The PDK used here is IHP SG13G2 with a modified .lib file: the timing, capacitance and power values were changed, while the .lef, .gds and wire RC files are unchanged. All results below are for the modified .lib, and differ from what the original PDK gives.

==> src/rtl/win_addr_pkg.sv <==
// Shared types and width helpers for the window address generator.
// The state type is also exported on dbg_state so checkers can bind to it.
package win_addr_pkg;

    typedef enum logic [1:0] {
        IDLE = 2'd0,
        LOAD = 2'd1,
        RUN  = 2'd2
    } state_t;

    // Bits needed to index 0..v-1, never less than one bit.
    function automatic int clog2_min1(input int v);
        return (v <= 2) ? 1 : $clog2(v);
    endfunction

    // Width of a linear pixel address for a w x h image.
    function automatic int addr_width(input int w, input int h);
        return clog2_min1(w * h);
    endfunction

endpackage

==> src/rtl/win_cnt.sv <==
// Column/row position counter for one window burst.
// It holds at the final position so a late enable cannot wrap it.
module win_cnt
    import win_addr_pkg::*;
#(
    parameter int WIN_W = 24,
    parameter int WIN_H = 24,
    localparam int CW = clog2_min1(WIN_W),
    localparam int RW = clog2_min1(WIN_H)
) (
    input  logic          clk,
    input  logic          rst,
    input  logic          clr,
    input  logic          en,
    output logic [CW-1:0] col,
    output logic [RW-1:0] row,
    output logic          col_wrap,
    output logic          done
);

    assign col_wrap = (col == CW'(WIN_W - 1));
    assign done     = col_wrap && (row == RW'(WIN_H - 1));

    always_ff @(posedge clk or posedge rst) begin
        if (rst) begin
            col <= '0;
            row <= '0;
        end else if (clr) begin
            col <= '0;
            row <= '0;
        end else if (en && !done) begin
            if (col_wrap) begin
                col <= '0;
                row <= row + RW'(1);
            end else begin
                col <= col + CW'(1);
            end
        end
    end

endmodule

==> src/rtl/win_addr_gen.sv <==
// Window address generator: turns an accepted (x, y) origin into a burst of
// row-major pixel addresses, either one pixel or a full WIN_W x WIN_H window.
module win_addr_gen
    import win_addr_pkg::*;
#(
    parameter int IMG_WIDTH  = 41,
    parameter int IMG_HEIGHT = 50,
    parameter int WIN_W      = 24,
    parameter int WIN_H      = 24,
    localparam int W_ADDR = addr_width(IMG_WIDTH, IMG_HEIGHT),
    localparam int XW     = clog2_min1(IMG_WIDTH),
    localparam int YW     = clog2_min1(IMG_HEIGHT)
) (
    input  logic              clk,
    input  logic              rst,
    input  logic              org_valid,
    output logic              org_ready,
    input  logic [XW-1:0]     org_x,
    input  logic [YW-1:0]     org_y,
    input  logic              org_mode,
    output logic              addr_valid,
    input  logic              addr_ready,
    output logic [W_ADDR-1:0] addr_data,
    output logic              addr_last,
    output logic              err,
    output state_t            dbg_state
);

    localparam int WC = W_ADDR + 1;
    localparam int CW = clog2_min1(WIN_W);
    localparam int RW = clog2_min1(WIN_H);

    // Both ports use valid/ready: a transfer happens on a rising edge where
    // valid && ready; a producer keeps valid and payload stable until then.

    state_t            state;
    logic [XW-1:0]     x_q;
    logic [YW-1:0]     y_q;
    logic              mode_q;
    logic [W_ADDR-1:0] row_base;
    logic [W_ADDR-1:0] cur;

    logic [CW-1:0]     col;
    logic [RW-1:0]     row;
    logic              col_wrap;
    logic              done;
    logic              cnt_clr;
    logic              cnt_en;

    logic [WC-1:0]     x_ext;
    logic [WC-1:0]     y_ext;
    logic              range_ok;
    logic [W_ADDR-1:0] base;
    logic              next_last;

    assign x_ext = WC'(x_q);
    assign y_ext = WC'(y_q);

    // One extra bit so x + WIN_W cannot wrap before the compare.
    always_comb begin
        range_ok = 1'b0;
        if (mode_q) begin
            range_ok = (x_ext + WC'(WIN_W) <= WC'(IMG_WIDTH)) &&
                       (y_ext + WC'(WIN_H) <= WC'(IMG_HEIGHT));
        end else begin
            range_ok = (x_ext < WC'(IMG_WIDTH)) && (y_ext < WC'(IMG_HEIGHT));
        end
    end

    assign base = W_ADDR'(x_q) + W_ADDR'(y_q) * W_ADDR'(IMG_WIDTH);

    // Whether the beat after the one now being accepted closes the window.
    always_comb begin
        next_last = 1'b0;
        if (col_wrap) begin
            next_last = (WIN_W == 1) && (int'(row) == WIN_H - 2);
        end else begin
            next_last = (int'(col) == WIN_W - 2) && (int'(row) == WIN_H - 1);
        end
    end

    assign cnt_clr = (state == LOAD);
    assign cnt_en  = (state == RUN) && addr_ready;

    win_cnt #(
        .WIN_W (WIN_W),
        .WIN_H (WIN_H)
    ) u_cnt (
        .clk      (clk),
        .rst      (rst),
        .clr      (cnt_clr),
        .en       (cnt_en),
        .col      (col),
        .row      (row),
        .col_wrap (col_wrap),
        .done     (done)
    );

    always_ff @(posedge clk or posedge rst) begin
        if (rst) begin
            state      <= IDLE;
            x_q        <= '0;
            y_q        <= '0;
            mode_q     <= 1'b0;
            row_base   <= '0;
            cur        <= '0;
            addr_valid <= 1'b0;
            addr_last  <= 1'b0;
        end else begin
            case (state)
                IDLE: begin
                    if (org_valid) begin
                        x_q    <= org_x;
                        y_q    <= org_y;
                        mode_q <= org_mode;
                        state  <= LOAD;
                    end
                end
                LOAD: begin
                    if (!range_ok) begin
                        state <= IDLE;
                    end else begin
                        row_base   <= base;
                        cur        <= base;
                        addr_valid <= 1'b1;
                        addr_last  <= !mode_q || ((WIN_W == 1) && (WIN_H == 1));
                        state      <= RUN;
                    end
                end
                RUN: begin
                    if (addr_ready) begin
                        if (!mode_q || done) begin
                            addr_valid <= 1'b0;
                            addr_last  <= 1'b0;
                            state      <= IDLE;
                        end else begin
                            if (col_wrap) begin
                                row_base <= row_base + W_ADDR'(IMG_WIDTH);
                                cur      <= row_base + W_ADDR'(IMG_WIDTH);
                            end else begin
                                cur <= cur + W_ADDR'(1);
                            end
                            addr_last <= next_last;
                        end
                    end
                end
                default: state <= IDLE;
            endcase
        end
    end

    // err is decoded in LOAD, where addr_valid is always low.
    assign err       = (state == LOAD) && !range_ok;
    assign org_ready = (state == IDLE);
    assign addr_data = cur;
    assign dbg_state = state;

endmodule

==> config.mk <==
export PLATFORM = ihp-sg13g2
export DESIGN_NAME = win_addr_gen
export DESIGN_NICKNAME = d
export VERILOG_FILES = /design/src/rtl/win_addr_pkg.sv /design/src/rtl/win_cnt.sv /design/src/rtl/win_addr_gen.sv
export SDC_FILE = /design/constraint.sdc
export NUM_CORES = 1
export LEC_CHECK = 0
export BUFFER_PORTS_ARGS = -buffer_cell sg13g2_buf_1
export CAP_MARGIN = 10
export CORE_MARGIN = 20
export CORE_UTILIZATION = 30
export CTS_BUF_LIST = sg13g2_buf_2 sg13g2_buf_4 sg13g2_buf_8
export CTS_CLUSTER_SIZE = 7
export DETAILED_ROUTE_END_ITERATION = 6
export LIB_FILES = /design/modified/sg13g2_stdcell_typ_1p20V_25C.lib
export PLACE_DENSITY_LB_ADDON = 0.08
export SYNTH_ARGS = -nofsm -noshare
export SYNTH_HDL_FRONTEND = slang
export SYNTH_SLANG_ARGS = --single-unit
export TNS_END_PERCENT = 30
==> constraint.sdc <==
create_clock -name clk -period 6.5 [get_ports clk]
set_clock_uncertainty 0.2 [all_clocks]
set_input_delay 0.325 -clock clk [delete_from_list [all_inputs] [get_ports clk]]
set_output_delay 0.325 -clock clk [all_outputs]
set_load 0.03 [all_outputs]
==> ihp-sg13g2_excerpts/config.mk <==
# Some lines of ihp-sg13g2/config.mk
# A value set with ?= is a default, which the design's own settings replace.
export DONT_USE_CELLS += \
sg13g2_lgcp_1 \
sg13g2_sighold \
sg13g2_slgcp_1 \
sg13g2_dfrbp_2
export CORE_MARGIN ?= 17.5
export PLACE_DENSITY ?= 0.65
export MIN_ROUTING_LAYER    ?= Metal2
export MAX_ROUTING_LAYER    ?= Metal5
==> ihp-sg13g2_excerpts/tech.lef <==
# Some lines of ihp-sg13g2/lef/sg13g2_tech.lef
LAYER Metal2
  TYPE ROUTING ;
  DIRECTION VERTICAL ;
  PITCH 0.48 ;
  WIDTH 0.20 ;
END Metal2
LAYER Metal3
  TYPE ROUTING ;
  DIRECTION HORIZONTAL ;
  PITCH 0.42 ;
  WIDTH 0.20 ;
END Metal3
LAYER Metal4
  TYPE ROUTING ;
  DIRECTION VERTICAL ;
  PITCH 0.48 ;
  WIDTH 0.20 ;
END Metal4
LAYER Metal5
  TYPE ROUTING ;
  DIRECTION HORIZONTAL ;
  PITCH 0.42 ;
  WIDTH 0.20 ;
END Metal5
# Some lines of ihp-sg13g2/lef/sg13g2_stdcell.lef
SITE CoreSite
  CLASS CORE ;
  SIZE 0.48 BY 3.78 ;
END CoreSite
==> ihp-sg13g2_excerpts/setRC.tcl <==
# Some lines of ihp-sg13g2/setRC.tcl
# kohm/um and pF/um, for estimates until the routed wires are extracted.
set_layer_rc -layer Metal2 -resistance 2.53519E-03 -capacitance 1.69121E-04
set_layer_rc -layer Metal3 -resistance 1.54329E-03 -capacitance 1.82832E-04
set_layer_rc -layer Metal4 -resistance 6.31424E-04 -capacitance 1.66454E-04
set_layer_rc -layer Metal5 -resistance 6.84051E-04 -capacitance 8.57431E-05
set_wire_rc -signal -resistance 2.07259E-03 -capacitance 1.73072E-04
set_wire_rc -clock -resistance 2.48603E-03 -capacitance 1.44812E-04
==> ihp-sg13g2_excerpts/modified/cells.lib <==
/* modified .lib: these are not the original PDK's values */
/* Excerpt of the modified library that the flow read. Cells: for some kinds of gate, the type with
   the most total area after synthesis of the first run. Some cells of the worst setup path after
   layout of the first run are included. Delay tables are given for some arcs of that path, cut to
   the rows and columns near its slews and loads. Of an arc's conditions, only those that set its
   delay on the path are kept. Further tables are examples, with their first few index points only.
   Other cells, attributes and tables are omitted. */
/* /design/modified/sg13g2_stdcell_typ_1p20V_25C.lib (modified) */
library (sg13g2_stdcell_typ_1p20V_25C) {
  delay_model : table_lookup;
  capacitive_load_unit (1,pf);
  leakage_power_unit : "1pW";
  time_unit : "1ns";
  voltage_unit : "1V";
  input_threshold_pct_fall : 50;
  input_threshold_pct_rise : 50;
  nom_voltage : 1.2;
  output_threshold_pct_fall : 50;
  output_threshold_pct_rise : 50;
  slew_lower_threshold_pct_fall : 20;
  slew_lower_threshold_pct_rise : 20;
  slew_upper_threshold_pct_fall : 80;
  slew_upper_threshold_pct_rise : 80;
  power_lut_template (POWER_7x7ds1) {
    variable_1 : input_transition_time;
    variable_2 : total_output_net_capacitance;
  }
  lu_table_template (TIMING_DELAY_7x7ds1) {
    variable_1 : input_net_transition;
    variable_2 : total_output_net_capacitance;
  }
  power_lut_template (passive_POWER_7x1ds1) {
    variable_1 : input_transition_time;
  }
  cell (sg13g2_a21oi_1) {
    area : 9.072;
    cell_leakage_power : 267.876;
    pin (Y) {
      direction : "output";
      function : "!((A1*A2)+B1)";
      internal_power () {
        related_pin : "B1";
        rise_power (POWER_7x7ds1) {
          index_1 ("0.0186, 0.0966, 0.174");
          index_2 ("0.001, 0.0234");
          values ( \
            "0.0014772, 0.00177194", \
            "0.00143805, 0.00160801", \
            "0.00153949, 0.00155758" \
          );
        }
      }
    }
    pin (A1) {
      direction : "input";
      capacitance : 0.00268239;
      rise_capacitance : 0.00265747;
      fall_capacitance : 0.00270731;
    }
    pin (A2) {
      direction : "input";
      capacitance : 0.00271405;
      rise_capacitance : 0.00275528;
      fall_capacitance : 0.00267281;
    }
    pin (B1) {
      direction : "input";
      capacitance : 0.00256168;
      rise_capacitance : 0.00262443;
      fall_capacitance : 0.00249893;
    }
  }
  cell (sg13g2_a221oi_1) {
    area : 14.5152;
    pin (Y) {
      direction : "output";
      function : "!((A1*A2)+(B1*B2)+C1)";
      timing () {
        related_pin : "B1";
        timing_sense : negative_unate;
        timing_type : combinational;
        when : "(A1 * !A2 * B2 * !C1)";
        cell_rise (TIMING_DELAY_7x7ds1) {
          index_1 ("0.0966, 0.174, 0.3294");
          index_2 ("0.001, 0.0234, 0.039");
          values ( \
            "0.123326, 0.32921, 0.468743", \
            "0.143002, 0.355436, 0.49532", \
            "0.171637, 0.406303, 0.549056" \
          );
        }
      }
    }
    pin (A1) {
      direction : "input";
      capacitance : 0.00264023;
      rise_capacitance : 0.00261771;
      fall_capacitance : 0.00266275;
    }
    pin (A2) {
      direction : "input";
      capacitance : 0.0026722;
      rise_capacitance : 0.00271518;
      fall_capacitance : 0.00262923;
    }
    pin (B1) {
      direction : "input";
      capacitance : 0.00260283;
      rise_capacitance : 0.00259543;
      fall_capacitance : 0.00261024;
    }
    pin (B2) {
      direction : "input";
      capacitance : 0.00268833;
      rise_capacitance : 0.00274587;
      fall_capacitance : 0.00263079;
    }
    pin (C1) {
      direction : "input";
      capacitance : 0.00254175;
      rise_capacitance : 0.0026107;
      fall_capacitance : 0.0024728;
    }
  }
  cell (sg13g2_and2_1) {
    area : 9.072;
    cell_leakage_power : 239.441;
    pin (X) {
      direction : "output";
      function : "(A*B)";
      timing () {
        related_pin : "B";
        timing_sense : positive_unate;
        timing_type : combinational;
        cell_fall (TIMING_DELAY_7x7ds1) {
          index_1 ("0.0966, 0.174");
          index_2 ("0.001, 0.0234");
          values ( \
            "0.169417, 0.26973", \
            "0.2103, 0.312958" \
          );
        }
      }
    }
    pin (A) {
      direction : "input";
      capacitance : 0.00205947;
      rise_capacitance : 0.00206094;
      fall_capacitance : 0.002058;
    }
    pin (B) {
      direction : "input";
      capacitance : 0.00205426;
      rise_capacitance : 0.0020975;
      fall_capacitance : 0.00201102;
    }
  }
  cell (sg13g2_buf_1) {
    area : 7.2576;
    cell_leakage_power : 133.484;
    pin (X) {
      direction : "output";
      function : "A";
      timing () {
        related_pin : "A";
        timing_sense : positive_unate;
        timing_type : combinational;
        cell_rise (TIMING_DELAY_7x7ds1) {
          index_1 ("0.0186, 0.0966, 0.174, 0.3294");
          index_2 ("0.0234, 0.039");
          values ( \
            "0.142991, 0.197025", \
            "0.185043, 0.239165", \
            "0.211766, 0.265785", \
            "0.251353, 0.305271" \
          );
        }
      }
    }
    pin (A) {
      direction : "input";
      capacitance : 0.00187861;
      rise_capacitance : 0.00190297;
      fall_capacitance : 0.00185426;
    }
  }
  cell (sg13g2_dfrbpq_1) {
    area : 48.9888;
    cell_leakage_power : 1061.87;
    pin (Q) {
      direction : "output";
      function : "IQ";
      timing () {
        related_pin : "CLK";
        timing_sense : non_unate;
        timing_type : rising_edge;
        cell_rise (TIMING_DELAY_7x7ds1) {
          index_1 ("0.0186, 0.0966");
          index_2 ("0.001, 0.0234, 0.039");
          values ( \
            "0.203206, 0.288023, 0.344334", \
            "0.252048, 0.337613, 0.394074" \
          );
        }
      }
    }
    pin (CLK) {
      direction : "input";
      capacitance : 0.00310204;
      rise_capacitance : 0.00332567;
      fall_capacitance : 0.00284114;
      internal_power () {
        rise_power (passive_POWER_7x1ds1) {
          index_1 ("0.0186, 0.0966, 0.174");
          values ( \
            "0.0079537, 0.00767556, 0.00769457" \
          );
        }
      }
    }
    pin (D) {
      direction : "input";
      capacitance : 0.00158997;
      rise_capacitance : 0.00157867;
      fall_capacitance : 0.00160129;
    }
    pin (RESET_B) {
      direction : "input";
      capacitance : 0.00569706;
      rise_capacitance : 0.00570818;
      fall_capacitance : 0.00568779;
    }
    ff (IQ,IQN) {
      clear : "RESET_B'";
      clocked_on : "CLK";
      next_state : "D";
    }
  }
  cell (sg13g2_inv_1) {
    area : 5.4432;
    cell_leakage_power : 80.6441;
    pin (Y) {
      direction : "output";
      function : "!(A)";
      timing () {
        related_pin : "A";
        timing_sense : negative_unate;
        timing_type : combinational;
        cell_rise (TIMING_DELAY_7x7ds1) {
          index_1 ("0.0186, 0.0966, 0.174");
          index_2 ("0.001, 0.0234");
          values ( \
            "0.0197421, 0.081501", \
            "0.0382401, 0.122284", \
            "0.0474809, 0.154589" \
          );
        }
      }
    }
    pin (A) {
      direction : "input";
      capacitance : 0.00266673;
      rise_capacitance : 0.00271486;
      fall_capacitance : 0.00261861;
    }
  }
  cell (sg13g2_mux2_1) {
    area : 18.144;
    cell_leakage_power : 349.801;
    pin (X) {
      direction : "output";
      function : "(!S*A0)+(S*A1)";
      timing () {
        related_pin : "S";
        timing_sense : negative_unate;
        timing_type : combinational;
        when : "(A0 * !A1)";
        cell_fall (TIMING_DELAY_7x7ds1) {
          index_1 ("0.174, 0.3294");
          index_2 ("0.001, 0.0234, 0.039");
          values ( \
            "0.320822, 0.430194, 0.490615", \
            "0.371478, 0.481007, 0.541261" \
          );
        }
      }
    }
    pin (A0) {
      direction : "input";
      capacitance : 0.00300299;
      rise_capacitance : 0.00304885;
      fall_capacitance : 0.00295713;
    }
    pin (A1) {
      direction : "input";
      capacitance : 0.00311538;
      rise_capacitance : 0.00316105;
      fall_capacitance : 0.00306971;
    }
    pin (S) {
      direction : "input";
      capacitance : 0.00545433;
      rise_capacitance : 0.00550432;
      fall_capacitance : 0.00540435;
    }
  }
  cell (sg13g2_nand2_1) {
    area : 7.2576;
    cell_leakage_power : 172.241;
    pin (Y) {
      direction : "output";
      function : "!(A*B)";
      timing () {
        related_pin : "B";
        timing_sense : negative_unate;
        timing_type : combinational;
        cell_fall (TIMING_DELAY_7x7ds1) {
          index_1 ("0.0966, 0.174");
          index_2 ("0.001, 0.0234");
          values ( \
            "0.0650669, 0.179915", \
            "0.0806286, 0.214031" \
          );
        }
      }
    }
    pin (A) {
      direction : "input";
      capacitance : 0.00245304;
      rise_capacitance : 0.00248849;
      fall_capacitance : 0.00241759;
    }
    pin (B) {
      direction : "input";
      capacitance : 0.0025314;
      rise_capacitance : 0.00263163;
      fall_capacitance : 0.00243117;
    }
  }
  cell (sg13g2_nor2_1) {
    area : 7.2576;
    cell_leakage_power : 218.089;
    pin (Y) {
      direction : "output";
      function : "!(A+B)";
    }
    pin (A) {
      direction : "input";
      capacitance : 0.00310149;
      rise_capacitance : 0.00307242;
      fall_capacitance : 0.00313056;
    }
    pin (B) {
      direction : "input";
      capacitance : 0.00297744;
      rise_capacitance : 0.00305263;
      fall_capacitance : 0.00290225;
    }
  }
  cell (sg13g2_nor4_1) {
    area : 10.8864;
    pin (Y) {
      direction : "output";
      function : "!(A+B+C+D)";
      timing () {
        related_pin : "C";
        timing_sense : negative_unate;
        timing_type : combinational;
        cell_rise (TIMING_DELAY_7x7ds1) {
          index_1 ("0.0186, 0.0966");
          index_2 ("0.001, 0.0234");
          values ( \
            "0.0898209, 0.335384", \
            "0.111841, 0.359156" \
          );
        }
      }
    }
    pin (A) {
      direction : "input";
      capacitance : 0.00304648;
      rise_capacitance : 0.00301145;
      fall_capacitance : 0.00308151;
    }
    pin (B) {
      direction : "input";
      capacitance : 0.00306306;
      rise_capacitance : 0.00305375;
      fall_capacitance : 0.00307236;
    }
    pin (C) {
      direction : "input";
      capacitance : 0.00303178;
      rise_capacitance : 0.00304589;
      fall_capacitance : 0.00301765;
    }
    pin (D) {
      direction : "input";
      capacitance : 0.00288924;
      rise_capacitance : 0.00298295;
      fall_capacitance : 0.00279554;
    }
  }
  cell (sg13g2_o21ai_1) {
    area : 9.072;
    cell_leakage_power : 284.94;
    pin (Y) {
      direction : "output";
      function : "!((A1+A2)*B1)";
      timing () {
        related_pin : "A1";
        timing_sense : negative_unate;
        timing_type : combinational;
        cell_rise (TIMING_DELAY_7x7ds1) {
          index_1 ("0.0186, 0.0966, 0.174");
          index_2 ("0.001, 0.0234");
          values ( \
            "0.0668415, 0.223627", \
            "0.0953483, 0.256032", \
            "0.113884, 0.283765" \
          );
        }
      }
      internal_power () {
        related_pin : "B1";
        rise_power (POWER_7x7ds1) {
          index_1 ("0.0186, 0.0966, 0.174");
          index_2 ("0.001, 0.0234");
          values ( \
            "0.00103568, 0.00134975", \
            "0.000941892, 0.00120541", \
            "0.00103257, 0.00111695" \
          );
        }
      }
    }
    pin (A1) {
      direction : "input";
      capacitance : 0.00380985;
      rise_capacitance : 0.00391452;
      fall_capacitance : 0.00370518;
    }
    pin (A2) {
      direction : "input";
      capacitance : 0.00377488;
      rise_capacitance : 0.00398612;
      fall_capacitance : 0.00356364;
    }
    pin (B1) {
      direction : "input";
      capacitance : 0.00362688;
      rise_capacitance : 0.00372857;
      fall_capacitance : 0.00352519;
    }
  }
  cell (sg13g2_or2_1) {
    area : 9.072;
    cell_leakage_power : 156.257;
    pin (X) {
      direction : "output";
      function : "(A+B)";
      timing () {
        related_pin : "A";
        timing_sense : positive_unate;
        timing_type : combinational;
        cell_rise (TIMING_DELAY_7x7ds1) {
          index_1 ("0.0186, 0.0966");
          index_2 ("0.001, 0.0234");
          values ( \
            "0.081168, 0.176171", \
            "0.134684, 0.23044" \
          );
        }
      }
    }
    pin (A) {
      direction : "input";
      capacitance : 0.00202437;
      rise_capacitance : 0.00201663;
      fall_capacitance : 0.00203212;
    }
    pin (B) {
      direction : "input";
      capacitance : 0.00188364;
      rise_capacitance : 0.00192615;
      fall_capacitance : 0.00184112;
    }
  }
  cell (sg13g2_xnor2_1) {
    area : 14.5152;
    cell_leakage_power : 438.226;
    pin (Y) {
      direction : "output";
      function : "!(A^B)";
      timing () {
        related_pin : "B";
        timing_sense : positive_unate;
        timing_type : combinational;
        when : "A";
        cell_fall (TIMING_DELAY_7x7ds1) {
          index_1 ("0.0966, 0.174");
          index_2 ("0.001, 0.0234, 0.039");
          values ( \
            "0.175689, 0.333979, 0.441872", \
            "0.210824, 0.37107, 0.478926" \
          );
        }
      }
    }
    pin (A) {
      direction : "input";
      capacitance : 0.00652128;
      rise_capacitance : 0.00655978;
      fall_capacitance : 0.00648278;
    }
    pin (B) {
      direction : "input";
      capacitance : 0.00590244;
      rise_capacitance : 0.00592715;
      fall_capacitance : 0.00587773;
    }
  }
}
The following results are with the modified .lib, not the original.
Cells and area after synthesis of the first run, for the excerpt's cell types.
Cells by type: dfrbpq_1 (count 51, area 2498.4 um2); o21ai_1 (count 63, area 571.5 um2); a21oi_1 (count 61, area 553.4 um2); mux2_1 (count 24, area 435.5 um2); nor2_1 (count 60, area 435.5 um2); nand2_1 (count 55, area 399.2 um2); buf_1 (count 49, area 355.6 um2); xnor2_1 (count 22, area 319.3 um2); a221oi_1 (count 14, area 203.2 um2); and2_1 (count 19, area 172.4 um2); inv_1 (count 26, area 141.5 um2); or2_1 (count 14, area 127.0 um2); nor4_1 (count 9, area 98.0 um2); other types (22) (count 184, area 2103.8 um2); all cells (count 651, area 8414.3 um2).

Cell delays on the worst setup path of the routed design of the first run. Extracted parasitics: loads include the wires, and delays are computed at the effective capacitance, not at the whole load.

Path kind: register to register. Launch clock arrival: 0.2271 ns.

Arc by arc: dfrbpq_1 (pins CLK -> Q, transitions rise -> rise, input wire delay 0.0000 ns, input transition 0.0388 ns, fanout 3, output load 0.0100 pF, arc delay 0.2500 ns, output arrival 0.4772 ns); buf_1 (pins A -> X, transitions rise -> rise, input wire delay 0.0001 ns, input transition 0.0651 ns, fanout 7, output load 0.0244 pF, arc delay 0.1714 ns, output arrival 0.6486 ns); buf_1 (pins A -> X, transitions rise -> rise, input wire delay 0.0003 ns, input transition 0.1310 ns, fanout 8, output load 0.0382 pF, arc delay 0.2478 ns, output arrival 0.8967 ns); buf_1 (pins A -> X, transitions rise -> rise, input wire delay 0.0008 ns, input transition 0.2000 ns, fanout 7, output load 0.0305 pF, arc delay 0.2426 ns, output arrival 1.1402 ns); nand2_1 (pins B -> Y, transitions rise -> fall, input wire delay 0.0002 ns, input transition 0.1621 ns, fanout 3, output load 0.0154 pF, arc delay 0.1619 ns, output arrival 1.3022 ns); xnor2_1 (pins B -> Y, transitions fall -> fall, input wire delay 0.0000 ns, input transition 0.1404 ns, fanout 1, output load 0.0037 pF, arc delay 0.2148 ns, output arrival 1.5171 ns); a221oi_1 (pins B1 -> Y, transitions fall -> rise, input wire delay 0.0000 ns, input transition 0.1121 ns, fanout 1, output load 0.0040 pF, arc delay 0.1551 ns, output arrival 1.6722 ns); a221oi_1 (pins A2 -> Y, transitions rise -> fall, input wire delay 0.0000 ns, input transition 0.1207 ns, fanout 1, output load 0.0092 pF, arc delay 0.1365 ns, output arrival 1.8087 ns); and2_1 (pins B -> X, transitions fall -> fall, input wire delay 0.0002 ns, input transition 0.1272 ns, fanout 4, output load 0.0144 pF, arc delay 0.2463 ns, output arrival 2.0552 ns); a221oi_1 (pins A2 -> Y, transitions fall -> rise, input wire delay 0.0001 ns, input transition 0.0996 ns, fanout 2, output load 0.0113 pF, arc delay 0.2446 ns, output arrival 2.2998 ns); mux2_1 (pins S -> X, transitions rise -> fall, input wire delay 0.0001 ns, input transition 0.2043 ns, fanout 1, output load 0.0045 pF, arc delay 0.3477 ns, output arrival 2.6477 ns); nor4_1 (pins C -> Y, transitions fall -> rise, input wire delay 0.0000 ns, input transition 0.0653 ns, fanout 1, output load 0.0021 pF, arc delay 0.1147 ns, output arrival 2.7624 ns).

Arrival: 2.7624 ns. Data required time: 6.3558 ns. Path slack: 3.5933 ns.

The following results are with the modified .lib, not the original.
==> results of run 1 <==
## routing by layer
metal / global-route usage / vias to the layer above / part of all wire
Metal5: 0 / - / 0
Metal1: - / 2393 / -
Metal4: 0 / 0 / 0.035
Metal2: 0.160 / 2213 / 0.51
Metal3: 0.106 / 104 / 0.45
## kinds of logic after synthesis
kind of cell | after synthesis | share of synthesized area
simple gates | 269 | 0.284
compound gates | 177 | 0.212
xor+xnor | 38 | 0.0656
mux | 25 | 0.0563
flops | 51 | 0.297
buf+inv | 91 | 0.0860
## sequential cells by signal, summed over array words and instances (netlist names), 2 cells and up
register   count
u_cnt.row      5
y_q            6
addr_data     12
row_base      12
u_cnt.col      5
x_q            6
dbg_state      2
## report_power, final
group          internal (uW)  switching (uW)
Combinational            421             834
Sequential               420            93.9
Clock                    111            87.2
## layout by cell type (no fill, tap or decap), types with 6 or more instances in the layout
cell and instances:
a22oi_1 24, nor2_1 60, mux2_1 24, nand4_1 12, nand2_1 55, nor4_1 9
xnor2_1 22, a21oi_1 61, nand2b_1 22, or2_1 14, a21o_1 14, buf_8 9
or3_1 6, and2_1 19, nand3_1 28, inv_1 26, a221oi_1 14, nand3b_1 6
o21ai_1 63, buf_1 92, dfrbpq_1 51, nor3_1 19, xor2_1 16
## synthesized netlist by cell type (6+ instances only)
library cell	instances	area, um2
a221oi_1	14	203
nand2_1	55	399
nand3b_1	6	76.2
nor3_1	19	172
nand2b_1	22	200
a21o_1	14	178
inv_1	26	142
or3_1	6	76.2
xor2_1	16	232
or2_1	14	127
xnor2_1	22	319
nand4_1	12	131
nor4_1	9	98.0
nor2_1	60	435
nand3_1	28	254
a22oi_1	24	260
buf_1	49	356
and2_1	19	172
a21oi_1	61	553
o21ai_1	63	572
dfrbpq_1	51	2500
mux2_1	24	435
buf_2	10	90.7
## final timing paths
kind	from	to	cells past startpoint	slack, ns
worst max-delay path	y_q[0]	addr_data[9]	11	3.59
worst min-delay path	addr_valid	addr_valid	1	0.18
worst max register to register	y_q[0]	addr_data[9]	11	3.59
worst min register to register	addr_valid	addr_valid	1	0.18
max in group asynchronous	rst	addr_data[2]	6	4.34
min in group asynchronous	rst	x_q[3]	2	0.28
## area by class of cell
type | count | area share
sequential | 51 | 0.284
timing repair buffer | 92 | 0.0760
clock buffer | 14 | 0.0324
inverter | 26 | 0.0161
multi-input combinational | 509 | 0.591
## metrics by stage
| stage | setup WS [ns] | utilization |
|---|---|---|
| 6_report | 3.59 | 0.324 |
| 5_1_grt | 3.32 | 0.324 |
| 4_1_cts | 3.58 | 0.324 |
| 3_5_place_dp | 3.60 | 0.313 |
| 3_3_place_gp | 3.66 | 0.313 |
| 2_1_floorplan | 3.95 | - |
## worst max-delay path, stage by stage, from the launching register on
cell	delay [ns]
dfrbpq_1	0.25
buf_1	0.17
buf_1	0.25
buf_1	0.24
nand2_1	0.16
xnor2_1	0.21
a221oi_1	0.16
a221oi_1	0.14
and2_1	0.25
a221oi_1	0.24
mux2_1	0.35
nor4_1	0.11
==> flow_metrics.py, run 1 <==
metrics = {
    "logic_synthesis": {
        "syn_inst": 651,
        "syn_nets": 668,
        "synthesis.area_um2": 8420,
        "synth_top_flop_cell": "dfrbpq_1",
        "syn_area_per_cell_um2": 12.9,
        "ys_seq_elements": 51,
        "ys_warn_count": 1,
        "seq_area_frac_synth": 0.297,
        "ys_types": 35,
    },
    "global_route": {
        "antenna_found_initial": 0,
        "grt_pass1_vias": 4835,
        "grt_first_pass_wirelength_mm": 32.0,
        "grt_overflow": 0,
        "track_usage": 0.0651,
        "grt_max_degree": 9,
    },
    "die": {
        "die_h_um": 207,
        "core_um2": 27200,
        "num_io_pins": 35,
        "tap_cells": 0,
        "rows": 43,
        "dieArea_um2": 43100,
        "floorplan.initialDensity": 0.310,
        "die_w_um": 207,
    },
    "timing": {
        "tns_ns": 0,
        "relSlewSlack": 0.801,
        "finalCritPeriodShare": 0.447,
        "setup_viol": 0,
        "fin_crit_ns": 2.91,
        "hold-worst-slack_ns": 0.181,
        "max_freq_mhz": 344,
        "drv_fanout": 0,
        "rsz0062_at_grt": "false",
        "final-max-slew-violation-count": 0,
        "worstMarginPinSlew_ns": 0.499,
        "hold_violations": 0,
    },
    "power": {
        "total_power_uw": 1970,
        "vdd.ir_drop.worst_mv": 3.39,
        "p_leak_uw": 1.77,
        "pwr_density_cell_nw_per_um2": 224,
    },
    "detailed_routing": {
        "dr.pass1.iters": 4,
        "antenna_left": 0,
        "vias_per_cell": 6.81,
        "vias": 4710,
        "wl_metal2_mm": 10.5,
        "drt_iter0_drc": 219,
        "drcViolationCount": 0,
        "metal4_length_um": 712,
        "wire_per_inst_um": 29.4,
        "wl_mm": 20.3,
        "wl_metal3_mm": 9.15,
    },
    "cells_and_area": {
        "design_area_um2": 8790,
        "ff_latch_area_um2": 2500,
        "area_growth_pct": 4.40,
        "final_cell_count_no_fill": 692,
        "n_antenna_cell": 0,
        "num-nets-final": 706,
        "multi_input_area_um2": 5190,
        "n_fill_cell": 1884,
        "drive_gt1_frac": 0.0260,
    },
    "place": {
        "placed_cell_area_um2": 8500,
        "gp_congestion": 0.481,
        "portBuffers": 34,
        "numPlacedInstances": 678,
        "hpwl_mm": 16.4,
    },
    "cts": {
        "cts_setup_buffers": 0,
        "cts_hold_repair.buffers": 0,
        "insertion_delay_ns": 0.23,
        "clock_sinks": 51,
        "cts_buffer_depth": 2,
        "post_cts_resized": 0,
        "cts_buffers": 9,
        "cts_tree": "built",
        "clk_pin_slew_ns": 0.04,
        "htree_levels": 3,
        "cts_root_buf": "buf_8",
    },
    "hold_path": {
        "hold_path_class": "reg -> reg",
    },
    "critical_path": {
        "cp.required_ns": 6.36,
        "crit_path_max_fanout": 8,
        "worst-setup-path-type": "reg -> reg",
        "startpoint_type": "flip-flop",
        "end_kind": "flip-flop",
        "arrival_ns": 2.76,
    },
    "outcome": {
        "status": "finished clean",
    },
    "job": {
        "drv_cap": 0,
    },
}
(Power assumes the default switching activity.)
==> inputs of run 2 (changes only) <==
Settings changed: ABC_AREA from default to 1.
Clock period 6.5 ns to 2.7 ns, I/O delays scaled along.
The following results are with the modified .lib, not the original.
==> flow_metrics.py, run 2 <==
metrics = {
    "outcome": {
        "status": "finished clean",
    },
    "logic_synthesis": {
        "synthesis.area_um2": 6980,
        "syn_area_per_cell_um2": 12.3,
        "synth.top_cells.by_area": "dfrbpq_1 36%, nor2_1 12%, a21oi_1 7.4%",
        "ys_seq_elements": 51,
        "seq_area_frac_synth": 0.358,
        "ys_warn_count": 1,
        "synth.most_common_cell": "nor2_1",
        "synth_top_flop_cell": "dfrbpq_1",
        "syn_nets": 587,
        "ys_types": 32,
        "synth_common_cells": "115 x nor2_1, 75 x inv_1, 57 x a21oi_1",
        "syn_inst": 570,
        "yosysTopAreaCellShare": 0.358,
        "synth_top_area_cell": "dfrbpq_1",
    },
    "timing": {
        "worstMarginPinSlew_ns": 0.334,
        "rsz0062_at_grt": "false",
        "final-max-slew-violation-count": 0,
        "finalCritPeriodShare": 0.833,
        "drv_fanout": 0,
        "tns_ns": 0,
        "max_freq_mhz": 445,
        "hold_violations": 0,
        "setup_viol": 0,
        "fin_crit_ns": 2.25,
        "relSlewSlack": 0.867,
    },
    "global_route": {
        "grt_pass1_vias": 3684,
        "antenna_found_initial": 0,
        "grt_overflow": 0,
        "grt_first_pass_wirelength_mm": 21.9,
        "track_usage": 0.0514,
        "grt_max_degree": 9,
    },
    "detailed_routing": {
        "drcViolationCount": 0,
        "vias_per_cell": 5.67,
        "dr.pass1.iters": 4,
        "antenna_left": 0,
        "wire_per_inst_um": 21.9,
        "drt_iter0_drc": 165,
        "wl_mm": 14.0,
        "vias": 3603,
    },
    "hold_path": {
        "hold_path_class": "in -> reg",
    },
    "cts": {
        "clock_sinks": 51,
        "cts_root_buf": "buf_8",
        "cts_buffer_depth": 2,
        "cts_tree": "built",
        "htree_levels": 3,
        "post_cts_resized": 0,
        "cts_setup_buffers": 0,
        "clk_pin_slew_ns": 0.04,
        "cts_buffers": 9,
        "insertion_delay_ns": 0.22,
    },
    "critical_path": {
        "cp.required_ns": 2.56,
        "crit_path_max_fanout": 6,
        "crit_slowest_cell": "dfrbpq_1",
        "cp_cell_sequence": "buf_1 > nand2_1 > o21ai_1 > nor2b_1 > nor3_2 > nor2_1 > nor2_1 > nor2_1 > nor2_1 > nor2b_2 > inv_1 > nand2b_2 > a21oi_1 > nand2_2 > a21oi_1",
        "worst-setup-path-type": "reg -> reg",
        "startpoint_type": "flip-flop",
        "max_stage_delay_ns": 0.35,
        "cp_common_cell": "nor2_1",
        "arrival_ns": 2.11,
        "end_kind": "flip-flop",
    },
    "die": {
        "dieArea_um2": 37100,
        "die_w_um": 193,
        "core_um2": 22400,
        "die_h_um": 193,
        "floorplan.initialDensity": 0.311,
        "rows": 39,
        "tap_cells": 0,
        "num_io_pins": 35,
    },
    "job": {
        "drv_cap": 0,
    },
    "place": {
        "placed_cell_area_um2": 7140,
        "hpwl_mm": 11.5,
        "portBuffers": 34,
        "gp_congestion": 0.490,
    },
    "cells_and_area": {
        "layout_commonest_cell": "nor2_1",
        "n_fill_cell": 1522,
        "design_area_um2": 7660,
        "num-nets-final": 650,
        "n_antenna_cell": 0,
        "mostFrequentLayoutCells": "115 x nor2_1, 75 x inv_1, 57 x a21oi_1",
        "drive_gt1_frac": 0.135,
        "area_growth_pct": 9.64,
    },
}
## run 2: cells by family (layout without fill, tap and decap cells)
kind of cell | after synthesis | count (layout) | synth area share
compound gates | 111 | 111 | 0.153
xor+xnor | 5 | 5 | 0.0104
buf+inv | 109 | 175 | 0.113
flops | 51 | 51 | 0.358
mux | 3 | 3 | 0.00779
simple gates | 291 | 291 | 0.358
## run 2: cell type report
cell class	instances	area, um2	area share
clock buffer	14	285	0.0372
inverter	91	539	0.0704
multi-input combinational	410	3700	0.483
sequential	51	2500	0.326
timing repair buffer	70	635	0.0829
## run 2: metrics by stage
step	cells	utilization	worst slack (ns)	hold slack [ns]
3_3_place_gp	608	0.318	0.422	0.132
4_1_cts	636	0.341	0.439	0.0723
2_1_floorplan	570	-	0.797	0.0539
6_report	636	0.341	0.452	0.0853
5_1_grt	636	0.341	0.272	0.0990
3_5_place_dp	608	0.318	0.459	0.132
## run 2: what timing repair did
action / in CTS / in global routing
hold buffers: 14 / 0
hold endpoints to repair: 14 / 0
setup endpoints to repair: 0 / 0
## run 2: routing by layer
metal | track usage | vias up | routed length [um]
Metal1 | - | 1983 | -
Metal2 | 0.118 | 1593 | 7200
Metal3 | 0.0903 | 27 | 6630
Metal4 | 0 | 0 | 125
Metal5 | 0 | - | 0
## run 2: worst max-delay path, delay by kind of cell, from the launching register on
| kind | cells | cell delay (ns) |
|---|---|---|
| AO/OA/AOI/OAI | 3 | 0.38 |
| buffers and inverters | 2 | 0.24 |
| flip-flops | 1 | 0.35 |
| AND/OR/NAND/NOR | 10 | 0.93 |
## run 2: final timing paths
check	startpoint	to	slack [ns]	depth (start not counted)
max	y_q[0]	row_base[8]	0.45	15
min	addr_ready	dbg_state[1]	0.09	4
max reg2reg	y_q[0]	row_base[8]	0.45	15
min reg2reg	u_cnt.row[4]	u_cnt.row[4]	0.17	1
max in group asynchronous	rst	addr_data[11]	1.58	4
min in group asynchronous	rst	row_base[5]	0.27	3
Power of run 2 is not shown: default switching activity piles up to over one toggle a cycle in this logic, so the estimate is an artifact.
==> inputs of run 3 (changes only) <==
Clock period 2.7 ns to 2 ns, I/O delays scaled along.
The following results are with the modified .lib, not the original.
==> flow_metrics.py, run 3 (synthesized netlist as in run 2, its figures left out) <==
metrics = {
    "timing": {
        "fin_crit_ns": 2.00,
        "rsz0062_at_grt": "true",
        "fin_ws_ns": 0.000777,
        "hold_violations": 0,
        "tns_ns": 0,
        "max_freq_mhz": 500,
        "drv_fanout": 0,
        "relSlewSlack": 0.864,
        "final-max-slew-violation-count": 0,
        "worstMarginPinSlew_ns": 0.341,
        "setup_viol": 0,
        "finalCritPeriodShare": 1.00,
    },
    "cts": {
        "clk_pin_slew_ns": 0.04,
        "cts_root_buf": "buf_8",
        "cts_tree": "built",
        "htree_levels": 3,
        "insertion_delay_ns": 0.22,
        "cts_buffers": 9,
        "clock_sinks": 51,
        "cts_buffer_depth": 2,
    },
    "global_route": {
        "track_usage": 0.0516,
        "grt_max_degree": 9,
        "grt_overflow": 0,
        "grt_first_pass_wirelength_mm": 22.3,
        "grt_pass1_vias": 3802,
        "antenna_found_initial": 0,
    },
    "die": {
        "die_h_um": 193,
        "tap_cells": 0,
        "rows": 39,
        "dieArea_um2": 37100,
        "die_w_um": 193,
        "num_io_pins": 35,
        "floorplan.initialDensity": 0.311,
        "core_um2": 22400,
    },
    "critical_path": {
        "startpoint_type": "flip-flop",
        "r2r_slack_ns": 0.0008,
        "ff2ff_path_depth": 17,
        "cp.required_ns": 1.87,
        "end_kind": "flip-flop",
        "startpoint": "y_q[0]",
        "worst-setup-path-type": "reg -> reg",
        "crit_path_max_fanout": 7,
        "arrival_ns": 1.87,
        "r2r_end": "row_base[10]",
        "r2r_start": "y_q[0]",
        "cp-endpoint": "row_base[10]",
    },
    "detailed_routing": {
        "drt_iter0_drc": 87,
        "wl_metal2_mm": 7.50,
        "vias_per_cell": 5.48,
        "antenna_left": 0,
        "metal4_length_um": 82,
        "drcViolationCount": 0,
        "wl_metal3_mm": 6.42,
        "vias": 3743,
        "dr.pass1.iters": 4,
        "wire_per_inst_um": 20.5,
        "wl_mm": 14.0,
    },
    "cells_and_area": {
        "area_growth_pct": 16.8,
        "n_antenna_cell": 0,
        "final_cell_count_no_fill": 683,
        "drive_gt1_frac": 0.189,
        "n_fill_cell": 1539,
        "mostFrequentLayoutCells": "105 x nor2_1, 97 x buf_1, 74 x inv_1",
        "num-nets-final": 697,
        "fin_util": 0.364,
        "layout_commonest_cell": "nor2_1",
    },
    "place": {
        "numPlacedInstances": 637,
        "portBuffers": 34,
        "gp_congestion": 0.488,
        "dp_slack_ns": -0.00692,
        "hpwl_mm": 11.3,
    },
    "hold_path": {
        "hold_path_class": "in -> reg",
        "min_path_cells": 4,
    },
    "outcome": {
        "status": "finished clean",
    },
    "job": {
        "drv_cap": 0,
    },
}
-- run 3: cell count changes in the layout (fill, tap and decap cells not counted), sizes merged --
cell and change:
buf +47
-- run 3: critical path: stages, from the launching register on --
cell and delay, ns:
dfrbpq_2 0.30, buf_1 0.13, nand2_2 0.08, o21ai_1 0.15, nor2b_2 0.14, nor2_1 0.05
nor2_2 0.12, nor2_2 0.08, nor2_2 0.05, nor2_2 0.05, nor2_2 0.06, nor2b_2 0.12
nor2b_2 0.04, inv_2 0.03, nand2b_2 0.06, nand2_2 0.05, a21oi_1 0.07, nor2b_1 0.05
-- run 3: area by class of cell --
cell class	instances	area [um2]	area share
clock buffer	14	285	0.0349
inverter	91	541	0.0663
multi-input combinational	410	3830	0.470
sequential	51	2510	0.308
timing repair buffer	117	987	0.121
-- run 3: what timing repair did --
| action | 4_1_cts | 5_1_grt |
|---|---|---|
| setup endpoints to repair | 10 | 21 |
| pin swaps | 1 | 21 |
| gates resized for setup | 3 | 35 |
| hold endpoints to repair | 15 | 0 |
| hold buffers | 14 | 0 |
| setup buffers | 0 | 18 |
-- run 3: worst min-delay path by stage --
stage / slack [ns] / endpoint / from
finish: 0.06 / dbg_state[1] / addr_ready
global route: 0.08 / dbg_state[1] / addr_ready
CTS: 0.06 / dbg_state[1] / addr_ready
detailed placement: 0.1 / y_q[4] / org_y[4]
global placement: 0.1 / x_q[4] / org_x[4]
floorplan: 0.02 / x_q[0] / org_x[0]
-- run 3: stage by stage --
| step | hold slack (ns) | instance area, um2 |
|---|---|---|
| 2_1_floorplan | 0.0189 | 6980 |
| 3_3_place_gp | 0.0959 | 7360 |
| 3_5_place_dp | 0.0976 | 7360 |
| 4_1_cts | 0.0554 | 7880 |
| 5_1_grt | 0.0830 | 8160 |
| 6_report | 0.0573 | 8160 |
-- run 3: layer usage --
metal,vias up,GRT usage,part of all wire
Metal5,-,0,0.00050
Metal4,2,0,0.0059
Metal3,24,0.0893,0.46
Metal2,1640,0.120,0.54
Metal1,2077,-,-
Power of run 3 is left out for the same reason.
